===== src/rtl/sync_timing_pkg.sv =====
// Shared sync timing: default line/frame timing, sync polarities and the
// tracker lock-state encoding, used by the tracker and the sync generator.
package sync_timing_pkg;

  localparam int DefHorizontalBackPorch = 48;
  localparam int DefVisiblePixels       = 640;
  localparam int DefLineTotal           = 800;
  localparam int DefVerticalBackPorch   = 35;
  localparam int DefVisibleRows         = 400;
  localparam int DefFrameLines          = 449;

  localparam logic HsyncPolDefault = 1'b0;
  localparam logic VsyncPolDefault = 1'b1;

  localparam logic [9:0] CountMax = 10'd1023;

  typedef enum logic [1:0] {
    SEARCH  = 2'd0,
    ACQUIRE = 2'd1,
    LOCKED  = 2'd2
  } trackState_t;

  function automatic logic inWindow(input logic [9:0] value,
                                    input logic [9:0] lo,
                                    input logic [9:0] hi);
    return (value >= lo) && (value <= hi);
  endfunction

endpackage


===== src/rtl/sync_edge.sv =====
// Registers one sync input and flags its end-of-pulse: the cycle where the
// registered copy is still active while the raw input has gone inactive.
module sync_edge
  import sync_timing_pkg::*;
#(
  parameter logic ActivePol = HsyncPolDefault
) (
  input  logic i_clk,
  input  logic i_rst_n,
  input  logic i_sync,
  output logic o_eop
);

  logic r_sync;

  always_ff @(posedge i_clk or negedge i_rst_n) begin
    if (!i_rst_n) r_sync <= ~ActivePol;
    else          r_sync <= i_sync;
  end

  assign o_eop = (r_sync == ActivePol) && (i_sync != ActivePol);

endmodule


===== src/rtl/sync_tracker.sv =====
// Recovers pixel coordinates from HSYNC/VSYNC and verifies line/frame timing.
// Define SYNC_TRACKER_MEASURE_EN to add line/frame measurement and an error counter.
module sync_tracker
  import sync_timing_pkg::*;
#(
  parameter int   HorizontalBackPorch = DefHorizontalBackPorch,
  parameter int   VisiblePixels       = DefVisiblePixels,
  parameter int   LineTotal           = DefLineTotal,
  parameter int   VerticalBackPorch   = DefVerticalBackPorch,
  parameter int   VisibleRows         = DefVisibleRows,
  parameter int   FrameLines          = DefFrameLines,
  parameter logic HSYNC_POL           = HsyncPolDefault,
  parameter logic VSYNC_POL           = VsyncPolDefault
) (
  input  logic       i_clk,
  input  logic       i_rst_n,
  input  logic       i_hsync,
  input  logic       i_vsync,
  output logic [9:0] o_x,
  output logic [8:0] o_y,
  output logic       o_visible,
  output logic       o_locked
`ifdef SYNC_TRACKER_MEASURE_EN
  ,
  output logic [10:0] o_measLine,
  output logic [9:0]  o_measFrame,
  output logic [7:0]  o_errCount
`endif
);

  localparam logic [9:0]  HStart  = 10'(HorizontalBackPorch);
  localparam logic [9:0]  HEnd    = 10'(HorizontalBackPorch + VisiblePixels - 1);
  localparam logic [9:0]  VStart  = 10'(VerticalBackPorch);
  localparam logic [9:0]  VEnd    = 10'(VerticalBackPorch + VisibleRows - 1);
  localparam logic [10:0] LineLen = 11'(LineTotal);
  localparam logic [9:0]  FrameLn = 10'(FrameLines);

  logic        w_hEop;
  logic        w_vEop;
  logic [10:0] w_lineLen;
  logic        w_hErr;
  logic        w_vErr;
  logic        w_err;
  logic        w_lostH;
  logic        w_vis;

  logic [9:0]  r_hcnt;
  logic [9:0]  r_lcnt;
  trackState_t r_state;
  logic        r_frameErr;
  logic        r_locked;
  logic        r_visible;
  logic [9:0]  r_x;
  logic [8:0]  r_y;

  sync_edge #(.ActivePol(HSYNC_POL)) u_hsyncEdge (
    .i_clk   (i_clk),
    .i_rst_n (i_rst_n),
    .i_sync  (i_hsync),
    .o_eop   (w_hEop)
  );

  sync_edge #(.ActivePol(VSYNC_POL)) u_vsyncEdge (
    .i_clk   (i_clk),
    .i_rst_n (i_rst_n),
    .i_sync  (i_vsync),
    .o_eop   (w_vEop)
  );

  assign w_lineLen = {1'b0, r_hcnt} + 11'd1;
  assign w_hErr    = w_hEop && (w_lineLen != LineLen);
  assign w_vErr    = w_vEop && (r_lcnt != FrameLn);
  assign w_err     = w_hErr || w_vErr;
  assign w_lostH   = (r_hcnt == CountMax);
  assign w_vis     = r_locked && inWindow(r_hcnt, HStart, HEnd) && inWindow(r_lcnt, VStart, VEnd);

  // A VSYNC end-of-pulse restarts the row count even if HSYNC ends in the same cycle.
  always_ff @(posedge i_clk or negedge i_rst_n) begin
    if (!i_rst_n) begin
      r_hcnt <= '0;
      r_lcnt <= '0;
    end else begin
      if (w_hEop)        r_hcnt <= '0;
      else if (!w_lostH) r_hcnt <= r_hcnt + 10'd1;
      if (w_vEop)        r_lcnt <= '0;
      else if (w_hEop)   r_lcnt <= r_lcnt + 10'd1;
    end
  end

  // r_frameErr remembers any error since the last VSYNC, so a frame broken
  // while locked must be followed by one complete clean frame before relock.
  always_ff @(posedge i_clk or negedge i_rst_n) begin
    if (!i_rst_n) begin
      r_state    <= SEARCH;
      r_locked   <= 1'b0;
      r_frameErr <= 1'b0;
    end else begin
      if (w_vEop)     r_frameErr <= 1'b0;
      else if (w_err) r_frameErr <= 1'b1;

      if (w_lostH) begin
        r_state  <= SEARCH;
        r_locked <= 1'b0;
      end else begin
        case (r_state)
          SEARCH: begin
            if (w_vEop) r_state <= ACQUIRE;
          end
          ACQUIRE: begin
            if (w_vEop && !r_frameErr && !w_err) begin
              r_state  <= LOCKED;
              r_locked <= 1'b1;
            end
          end
          LOCKED: begin
            if (w_err) begin
              r_state  <= ACQUIRE;
              r_locked <= 1'b0;
            end
          end
          default: begin
            r_state  <= SEARCH;
            r_locked <= 1'b0;
          end
        endcase
      end
    end
  end

  always_ff @(posedge i_clk or negedge i_rst_n) begin
    if (!i_rst_n) begin
      r_visible <= 1'b0;
      r_x       <= '0;
      r_y       <= '0;
    end else begin
      r_visible <= w_vis;
      r_x       <= w_vis ? (r_hcnt - HStart) : 10'd0;
      r_y       <= w_vis ? 9'(r_lcnt - VStart) : 9'd0;
    end
  end

  assign o_x       = r_x;
  assign o_y       = r_y;
  assign o_visible = r_visible;
  assign o_locked  = r_locked;

`ifdef SYNC_TRACKER_MEASURE_EN
  logic [10:0] r_measLine;
  logic [9:0]  r_measFrame;
  logic [7:0]  r_errCount;

  // Errors while still searching are not counted: there is no frame reference yet.
  always_ff @(posedge i_clk or negedge i_rst_n) begin
    if (!i_rst_n) begin
      r_measLine  <= '0;
      r_measFrame <= '0;
      r_errCount  <= '0;
    end else begin
      if (w_hEop) r_measLine  <= w_lineLen;
      if (w_vEop) r_measFrame <= r_lcnt;
      if (w_err && (r_state != SEARCH) && (r_errCount != 8'hFF))
        r_errCount <= r_errCount + 8'd1;
    end
  end

  assign o_measLine  = r_measLine;
  assign o_measFrame = r_measFrame;
  assign o_errCount  = r_errCount;
`else
  // Without measurement, timing errors only steer the lock state machine.
`endif

endmodule

===== config.mk =====
export PLATFORM = asap7
export DESIGN_NAME = sync_tracker
export DESIGN_NICKNAME = d
export VERILOG_FILES = /design/src/rtl/sync_timing_pkg.sv /design/src/rtl/sync_edge.sv /design/src/rtl/sync_tracker.sv
export SDC_FILE = /design/constraint.sdc
export NUM_CORES = 1
export LEC_CHECK = 0
export CAP_MARGIN = 20
export CELL_PAD_IN_SITES_DETAIL_PLACEMENT = 0
export CELL_PAD_IN_SITES_GLOBAL_PLACEMENT = 1
export CORE_MARGIN = 1.2
export CORE_UTILIZATION = 30
export CORNER = WC
export CTS_CLUSTER_SIZE = 24
export DETAILED_ROUTE_END_ITERATION = 12
export DONT_BUFFER_PORTS = 1
export PLACE_DENSITY_LB_ADDON = 0.1
export SYNTH_ARGS = -nofsm -noshare
export SYNTH_HDL_FRONTEND = slang
export SYNTH_SLANG_ARGS = --single-unit

===== constraint.sdc =====
# times in ps, capacitances in fF
create_clock -name i_clk -period 550 [get_ports i_clk]
set_input_delay 27.5 -clock i_clk [delete_from_list [all_inputs] [get_ports i_clk]]
set_output_delay 27.5 -clock i_clk [all_outputs]
set_load 1 [all_outputs]

## After elaboration in Yosys (flattened, before gate mapping)

Index checks and enable logic that the tools add are counted.

| cells by class | value |
|---|---|
| multipliers | 0 |
| shift operators | 0 |
| eq/ne operators | 10 |
| reduce and logical (&&, ||, !) cells | 18 |
| bitwise gates (word level) | 2 |
| $add $sub $neg | 5 |
| div/mod/pow operators | 0 |
| order comparisons | 4 |
| mux-type cells | 17 |

Operators with widths:

| cell | number |
|---|---|
| $mux 10 | 5 |
| $add 10x1->10 const B | 2 |
| $ge 10x6->1 const B | 2 |
| $add 10x1->11 const B | 1 |
| $ne 11x10->1 const B | 1 |
| $eq 10x10->1 const B | 1 |
| $le 10x10->1 const B | 1 |
| $le 10x9->1 const B | 1 |
| $logic_and 1x1->1 | 10 |
| $ne 10x9->1 const B | 1 |
| $sub 10x6->10 const B | 1 |
| $mux 9 | 1 |
| $ne 3x3->1 const B | 3 |
| $sub 9x6->9 const B | 1 |
| $mux 2 | 4 |
| $pmux 2 s3 | 1 |
| $reduce_and 3->1 | 2 |
| $mux 1 | 5 |
| $ne 2x2->1 const B | 2 |
| $reduce_bool 2->1 | 2 |
| $pmux 1 s3 | 1 |
| $eq 2x1->1 const B | 1 |
| $eq 2x2->1 const B | 1 |
| $logic_not 1->1 | 2 |
| other kinds (3) | 4 |

| storage, ports and cells | value |
|---|---|
| memories | 0 |
| output and inout port bits | 21 |
| register bits | 46 |
| bits in writable memories | 0 |
| latch bits | 0 |
| bits in read-only memories | 0 |
| logic and storage cells | 66 |

## Logic depth before layout (Yosys ltp)

Gate-level depths: netlist of run 1.

| depth | value |
|---|---|
| depth in word-level cells | 9 |
| gate-level depth with buffers | 8 |
| depth with buffers taken out | 6 |

## By module

From an unflattened synthesis of run 1, not the netlist that was laid out.

| unflattened totals | value |
|---|---|
| cell total of the unflattened synthesis | 241 |
| area total of the unflattened synthesis | 35.094 µm² |

Modules (own cells, without submodules):

| module | seq. area each (µm²) | cells each | instances | area each (µm²) |
|---|---|---|---|---|
| sync_tracker | 16.680 | 235 | 1 | 33.957 |
| sync_edge | 0.379 | 3 | 2 | 0.569 |

## Worst setup path after synthesis of run 1

Ideal clock, no wire load.

| timing | value |
|---|---|
| path kind | register -> register |
| start point | register r_hcnt[3] |
| end point | register r_state[1] |
| data required time | 516.4 ps |
| buffers on the path | 0 |
| setup slack | 65.9 ps |
| data arrival time | 450.5 ps |
| stages on the path, launching flop included | 7 |
| library setup time | 33.6 ps |
| cell sequence | DFFASRHQNx1 -> OR4x1 -> OR4x1 -> OR4x1 -> NAND2x2 -> AND5x1 -> OR2x2 |

| on the way | value |
|---|---|
| cells in the longest elaborated chain, start to end | 8 |
| elaborated cells between the ends (all ways) | 12 |
| those cells by class | 1 x add/sub; 5 x eq/ne; 1 x mux; 5 x reduce/logical |

Ends and longest elaborated chain:

| element | line | RTL |
|---|---|---|
| from (decl) | sync_tracker.sv:47 | `logic [9:0] r_hcnt;` |
| from (signal assigned) | sync_tracker.sv:84 | `else if (!w_lostH) r_hcnt <= r_hcnt + 10'd1;` |
| $add 10x1->11 | sync_tracker.sv:70 | `assign w_lineLen = {1'b0, r_hcnt} + 11'd1;` |
| $ne 11x10->1 | sync_tracker.sv:71 | `assign w_hErr = w_hEop && (w_lineLen != LineLen);` |
| $logic_and 1x1->1 | sync_tracker.sv:71 |  |
| $logic_or 1x1->1 | sync_tracker.sv:73 | `assign w_err = w_hErr \|\| w_vErr;` |
| $logic_not 1->1 | sync_tracker.sv:110 | `if (w_vEop && !r_frameErr && !w_err) begin` |
| $logic_and 1x1->1 | sync_tracker.sv:110 |  |
| $ne 3x3->1 (no source line) | n/a |  |
| $reduce_and 3->1 (no source line) | n/a |  |
| to (signal assigned) | sync_tracker.sv:107 | `if (w_vEop) r_state <= ACQUIRE;` |
| to (signal assigned) | sync_tracker.sv:111 | `r_state <= LOCKED;` |
| to (signal assigned) | sync_tracker.sv:117 | `r_state <= ACQUIRE;` |
| to (decl) | sync_tracker.sv:49 | `trackState_t r_state;` |

Parallel ways exist; a longest one is shown, timed or not.
A chain may end at the register's enable or synchronous reset.

## Final worst setup path of run 1

Ends and elaborated chain as after synthesis.

==> results.py, run 1 <==
metrics = {
    "run_status": {
        "status": "finished clean",
    },
    "finish": {
        "antennaDiodeCount": 0,
        "fill_cells": 559,
        "instances_no_fill": 360,
        "area_growth_pct": 16.02,
        "multi_input_area_sq_um": 13.27,
        "drive_gt1_share_pct": 31.34,
        "ff_latch_area_sq_um": 17.44,
        "fin_nets": 288,
    },
    "sta": {
        "finalCriticalPeriod_ps": 500.3,
        "max_freq_mhz": 1999,
        "worst_slew_pin_slew_ps": 138.4,
        "maxSlewViolCount": 0,
        "rsz0062_at_grt": "no",
        "finalHoldViolCount": 0,
        "finalCritPeriodShare_pct": 90.97,
        "tns_ps": 0,
        "setup_viol_count_final": 0,
        "relSlewSlack_pct": 56.76,
        "skew_ps": 9.840,
        "whs_ps": 14.84,
    },
    "synthesis": {
        "synth-main-ff-cell": "DFFASRHQNx1",
        "avgSynthCellArea_sq_um": 0.1516,
        "ys_types": 31,
        "syn-cell-area_sq_um": 33.67,
        "ys_ff_latch": 46,
        "yosysSeqAreaShare_pct": 51.80,
        "synthArstFlopShare_pct": 100.0,
        "synth_top_area_cell": "DFFASRHQNx1",
        "synth_warnings": 1,
        "yosys-top-cells-area": "DFFASRHQNx1 (52%), AND2x2 (6.0%), INVx1 (4.8%)",
        "ys_top_cells_by_count": "DFFASRHQNx1 (46), INVx1 (37), AND2x2 (23)",
        "synth_top_area_share_pct": 51.80,
        "syn_inst": 222,
        "yosysMostFrequentCell": "DFFASRHQNx1",
    },
    "setup_path": {
        "crit_arrival_ps": 559,
        "timing.rr.start": "r_hcnt[3]$_DFFE_PN0P_",
        "endpoint": "r_state[1]$_DFFE_PN0P_",
        "crit_type": "flop to flop",
        "cp.required_ps": 609,
        "rr_worst_depth": 6,
        "cp-startpoint": "r_hcnt[3]$_DFFE_PN0P_",
        "start_kind": "flop",
        "r2r_end": "r_state[1]$_DFFE_PN0P_",
        "crit_path_end_kind": "flop",
        "worst-path-max-fanout": 6,
        "reg2reg_slack_ps": 50,
    },
    "routing": {
        "wl_m2_um": 249,
        "drc": 0,
        "drt_iter0_drc": 18,
        "wl_m3_um": 257,
        "route.m4.wl_um": 39,
        "antenna_left": 0,
        "post_drt_wl_per_cell_um": 1.567,
        "wirelength_um": 564,
        "viasPerCell": 5.408,
        "via_count": 1947,
        "firstDrtPassIters": 2,
    },
    "pwr": {
        "powerDensity_nw_per_um2": 2886,
        "peakVddDrop_uv": 1006,
        "p_switching_uw": 38.35,
        "switching_share_pct": 34.01,
        "p_seq_share_pct": 47.6,
        "leakage_uw": 0.3906,
        "p_int_uw": 74.00,
        "clkPwrFrac_pct": 33.0,
        "p_comb_share_pct": 19.4,
    },
    "flow_run": {
        "drv_cap": 0,
    },
    "floorplan": {
        "ios": 25,
        "num_rows": 38,
        "start_util_pct": 31.16,
        "dieArea_sq_um": 168.8,
        "die_h_um": 12.99,
        "die_w_um": 12.99,
        "core-area_sq_um": 108.0,
    },
    "hold_path": {
        "hp-class": "primary input to flop",
        "worstHoldPathCells": 4,
    },
    "clock_tree": {
        "cts-root-buf": "BUFx2",
        "clockBufferDepth": 2,
        "clk_pin_slew_worst_paths_ps": 65,
        "cts_setup_buffers": 0,
        "clk_latency_ps": 85,
        "hold_buffers": 12,
        "cts_max_level": 2,
        "numCtsBuffers": 5,
        "cts_sinks": 46,
        "tritoncts": "built",
    },
    "placement": {
        "gp_congestion": 0.5029,
        "dpl.cell_count": 340,
        "io_buffer_count": 0,
        "dp_hpwl_um": 395,
    },
    "global_routing": {
        "track_usage_pct": 4.467,
        "grt_first_pass_wirelength_um": 950,
        "first_global_vias": 1822,
        "grt_max_degree": 47,
        "grt-ovfl-total": 0,
    },
}
[state kept, by name, indices dropped and copies added (netlist names)]
signal / cells
o_locked: 1
o_visible: 1
o_x: 10
o_y: 9
r_frameErr: 1
r_hcnt: 10
r_lcnt: 10
r_state: 2
u_hsyncEdge.r_sync: 1
u_vsyncEdge.r_sync: 1
[layout by cell type (no fill, tap or decap), drive strengths merged]
master	instances
AND3	10
XNOR2	8
NOR2	6
INV	38
AO21	4
NAND2	8
DFFASRHQN	46
AND2	26
XOR2	5
OA21	13
OA211	2
AOI21	3
AND4	3
AND5	3
AO32	1
BUF	29
OAI21	7
OR4	5
OR3	12
TIEHI	46
NOR3	2
OR5	1
OR2	4
AOI211	2
[final cells by class]
| cell class | instances | share of cell area, % |
|---|---|---|
| tap | 76 | 5.674 |
| multi-input combinational | 125 | 33.97 |
| clock buffer | 6 | 1.381 |
| clock inverter | 1 | 0.1866 |
| timing repair buffer | 23 | 4.853 |
| sequential | 46 | 44.64 |
| inverter | 37 | 4.143 |
| tie | 46 | 5.151 |
[cell families (layout without fill, tap and decap cells)]
family | count (synthesis) | after routing | share of synthesized area (%)
buffers and inverters | 50 | 67 | 8.662
AOI/OAI and AO/OA | 32 | 32 | 10.52
other | 1 | 46 | 0.1299
and+or+nand+nor | 80 | 80 | 22.65
xor gates and xnor gates | 13 | 13 | 6.236
DFF | 46 | 46 | 51.80
[critical path: stages, from the launching register on]
cell and delay [ps]:
DFFASRHQNx1 122, OR4x1 75, OR4x1 61, OR4x1 72, NAND2x2 34, AND5x1 72, OR2x2 36
[stage by stage]
stage / power (uW) / instance area [sq um] / utilization, % / worst slack [ps]
global placement: 74.11 / 37.35 / 34.57 / 62.14
CTS: 114.6 / 38.99 / 36.09 / 46.36
finish: 112.7 / 39.06 / 36.15 / 49.66
global route: 118.5 / 39.06 / 36.15 / 29.69
detailed placement: 74.19 / 37.35 / 34.57 / 61.83
floorplan: 73.46 / 35.63 / - / 65.93
[how the worst min path moves through the flow]
stage                 start                            to  slack [ps]
floorplan           i_rst_n  u_hsyncEdge.r_sync$_DFF_PN1_         -15
global placement    i_rst_n  u_hsyncEdge.r_sync$_DFF_PN1_          -7
detailed placement  i_rst_n  u_hsyncEdge.r_sync$_DFF_PN1_          -6
CTS                 i_rst_n         r_hcnt[0]$_DFFE_PN0P_           2
global route        i_hsync  u_hsyncEdge.r_sync$_DFF_PN1_           4
finish              i_hsync  u_hsyncEdge.r_sync$_DFF_PN1_          15
[routing by layer]
layer | global-route usage [%] | part of all wire [%] | up-vias
M4 | 1.740 | 6.9 | 16
M7 | 0 | 0 | -
M1 | - | - | 780
M2 | 10.66 | 44 | 1079
M3 | 8.161 | 46 | 72
M6 | 0 | 0 | 0
M5 | 1.473 | 3.2 | 0
[power by group through the flow]
stage | Sequential (uW) | Clock, uW | Combinational [uW]
after floorplan | 55.2 | 0 | 18.3
after global placement | 55.3 | 0 | 18.9
after detailed placement | 55.4 | 0 | 18.8
after CTS | 53.7 | 38.9 | 21.9
after global routing | 54.1 | 41.0 | 23.4
final | 53.7 | 37.2 | 21.8
No activity file was read; power rests on OpenSTA's default activity.
==> run 2: changes to the inputs <==
clock period = 605 ps   (was 550 ps; I/O delays follow)
==> run 2 against run 1 <==
  * Sequential share of layout area rose by 0.27 points
  * Worst hold slack improved by 1.8 ps
  * Clock-buffer cell count rose by 2
  * Final area fell by 0.60%
  * Utilization fell by 0.22 points
  * Register-to-register slack improved by 32 ps
  * Highest routed layer unchanged
  * Critical path type unchanged
  * Critical endpoint unchanged
  * Worst setup slack improved by 32 ps
==> results.py, run 2 (same netlist as run 1, synthesis figures left out) <==
metrics = {
    "setup_path": {
        "crit_arrival_ps": 584,
        "cp-startpoint": "r_hcnt[3]$_DFFE_PN0P_",
        "timing.rr.start": "r_hcnt[3]$_DFFE_PN0P_",
        "max_stage_delay_ps": 122,
        "crit_path_end_kind": "flop",
        "worst-path-max-fanout": 7,
        "path_cells": "OR4x1 > OR4x1 > OR4x1 > NAND2x2 > AND5x1 > OR2x2",
        "critPathMostFrequentCell": "OR4x1",
        "cp.required_ps": 666,
        "start_kind": "flop",
        "slowest_stage": "DFFASRHQNx1",
        "crit_type": "flop to flop",
    },
    "clock_tree": {
        "cts_max_level": 2,
        "cts_setup_buffers": 0,
        "clockBufferDepth": 2,
        "cts_sinks": 46,
        "tritoncts": "built",
        "numCtsBuffers": 5,
        "clk_latency_ps": 86,
        "cts-root-buf": "BUFx2",
        "clk_pin_slew_worst_paths_ps": 67,
        "hold_buffers": 12,
    },
    "sta": {
        "max_freq_mhz": 1912,
        "tns_ps": 0,
        "finalHoldViolCount": 0,
        "maxSlewViolCount": 0,
        "finalCriticalPeriod_ps": 523.0,
        "finalCritPeriodShare_pct": 86.44,
        "relSlewSlack_pct": 56.65,
        "worst_slew_pin_slew_ps": 138.7,
        "setup_viol_count_final": 0,
        "fin_ws_ps": 82.01,
        "rsz0062_at_grt": "no",
        "skew_ps": 11.67,
    },
    "floorplan": {
        "die_w_um": 12.99,
        "ios": 25,
        "start_util_pct": 31.16,
        "core-area_sq_um": 108.0,
        "dieArea_sq_um": 168.8,
        "num_rows": 38,
        "die_h_um": 12.99,
    },
    "pwr": {
        "clkPwrFrac_pct": 37.0,
        "p_comb_share_pct": 17.5,
        "peakVddDrop_uv": 995.4,
        "powerDensity_nw_per_um2": 2782,
        "leakage_uw": 0.3843,
        "p_switching_uw": 34.64,
        "p_int_uw": 73.00,
        "p_seq_share_pct": 45.5,
        "switching_share_pct": 32.07,
    },
    "routing": {
        "via_count": 1903,
        "drc": 0,
        "antenna_left": 0,
        "wirelength_um": 549,
        "viasPerCell": 5.361,
        "firstDrtPassIters": 3,
        "drt_iter0_drc": 20,
        "post_drt_wl_per_cell_um": 1.546,
    },
    "global_routing": {
        "first_global_vias": 1817,
        "grt_first_pass_wirelength_um": 894,
        "grt_max_degree": 47,
        "track_usage_pct": 4.205,
        "grt-ovfl-total": 0,
    },
    "hold_path": {
        "hp-class": "primary input to asynchronous set/reset pin",
    },
    "finish": {
        "drive_gt1_share_pct": 30.11,
        "fin_nets": 282,
        "area_growth_pct": 15.33,
        "final_cell_mix": "DFFASRHQNx1 (46), TIEHIx1 (46), INVx1 (37)",
        "antennaDiodeCount": 0,
    },
    "placement": {
        "io_buffer_count": 0,
        "place_ws_ps": 93.14,
        "dp_hpwl_um": 386.7,
        "gp_congestion": 0.5235,
    },
    "run_status": {
        "status": "finished clean",
    },
    "flow_run": {
        "drv_cap": 0,
    },
}
## run 2: final timing paths
check                                               endpoint  slack (ps)  cells after the start
worst min register to register        r_frameErr$_DFFE_PN0P_          81                      1
worst max register to register        r_state[1]$_DFFE_PN0P_          82                      6
min in group i_clk              u_hsyncEdge.r_sync$_DFF_PN1_          17                      4
worst max-delay path                  r_state[1]$_DFFE_PN0P_          82                      6
worst min-delay path                  r_state[0]$_DFFE_PN0P_          17                      4
max in group asynchronous       u_hsyncEdge.r_sync$_DFF_PN1_         526                      4
## run 2: per-stage QoR
stage	instances	cell area [sq um]	utilization (%)	total power, uW	hold slack (ps)
finish	355	38.83	35.94	108.0	16.63
global route	355	38.83	35.94	112.7	9.826
CTS	355	38.83	35.94	109.6	11.98
detailed placement	335	36.93	34.18	66.83	-2.833
global placement	335	36.93	34.18	66.75	-3.273
floorplan	267	35.63	-	66.82	-12.59
## run 2: power groups by stage
| stage | logic (uW) | registers [uW] | clock network, uW |
|---|---|---|---|
| 6_report | 18.9 | 49.2 | 39.9 |
| 4_1_cts | 19.1 | 49.2 | 41.4 |
| 3_3_place_gp | 16.1 | 50.6 | 0 |
| 5_1_grt | 20.1 | 49.5 | 43.2 |
| 2_1_floorplan | 16.7 | 50.2 | 0 |
| 3_5_place_dp | 16.2 | 50.7 | 0 |
## run 2: final cells by class
| class | instances | area [sq um] |
|---|---|---|
| fillers | 577 | 69.21 |
| repair buffers | 17 | 1.458 |
| flip-flops and latches | 46 | 17.44 |
| inverters | 37 | 1.618 |
| well taps | 76 | 2.216 |
| clock buffers | 8 | 0.8165 |
| tie cells | 46 | 2.012 |
| multi-input cells | 125 | 13.27 |
## run 2: metal layers
layer  global-route usage [%]  part of all wire, %  vias to the layer above  wire, um
M7                          0                    0                        -         0
M6                          0                    0                        0         0
M5                      1.424                  2.9                        0        16
M4                      2.073                  7.1                       15        39
M3                      7.579                   46                       44       252
M2                      9.743                   44                     1076       241
M1                          -                    -                      768         -
## run 2: worst max-delay path, delay by kind of cell, from the launching register on
kind | cells | cell delay, ps
and+or+nand+nor | 6 | 374
DFF | 1 | 122
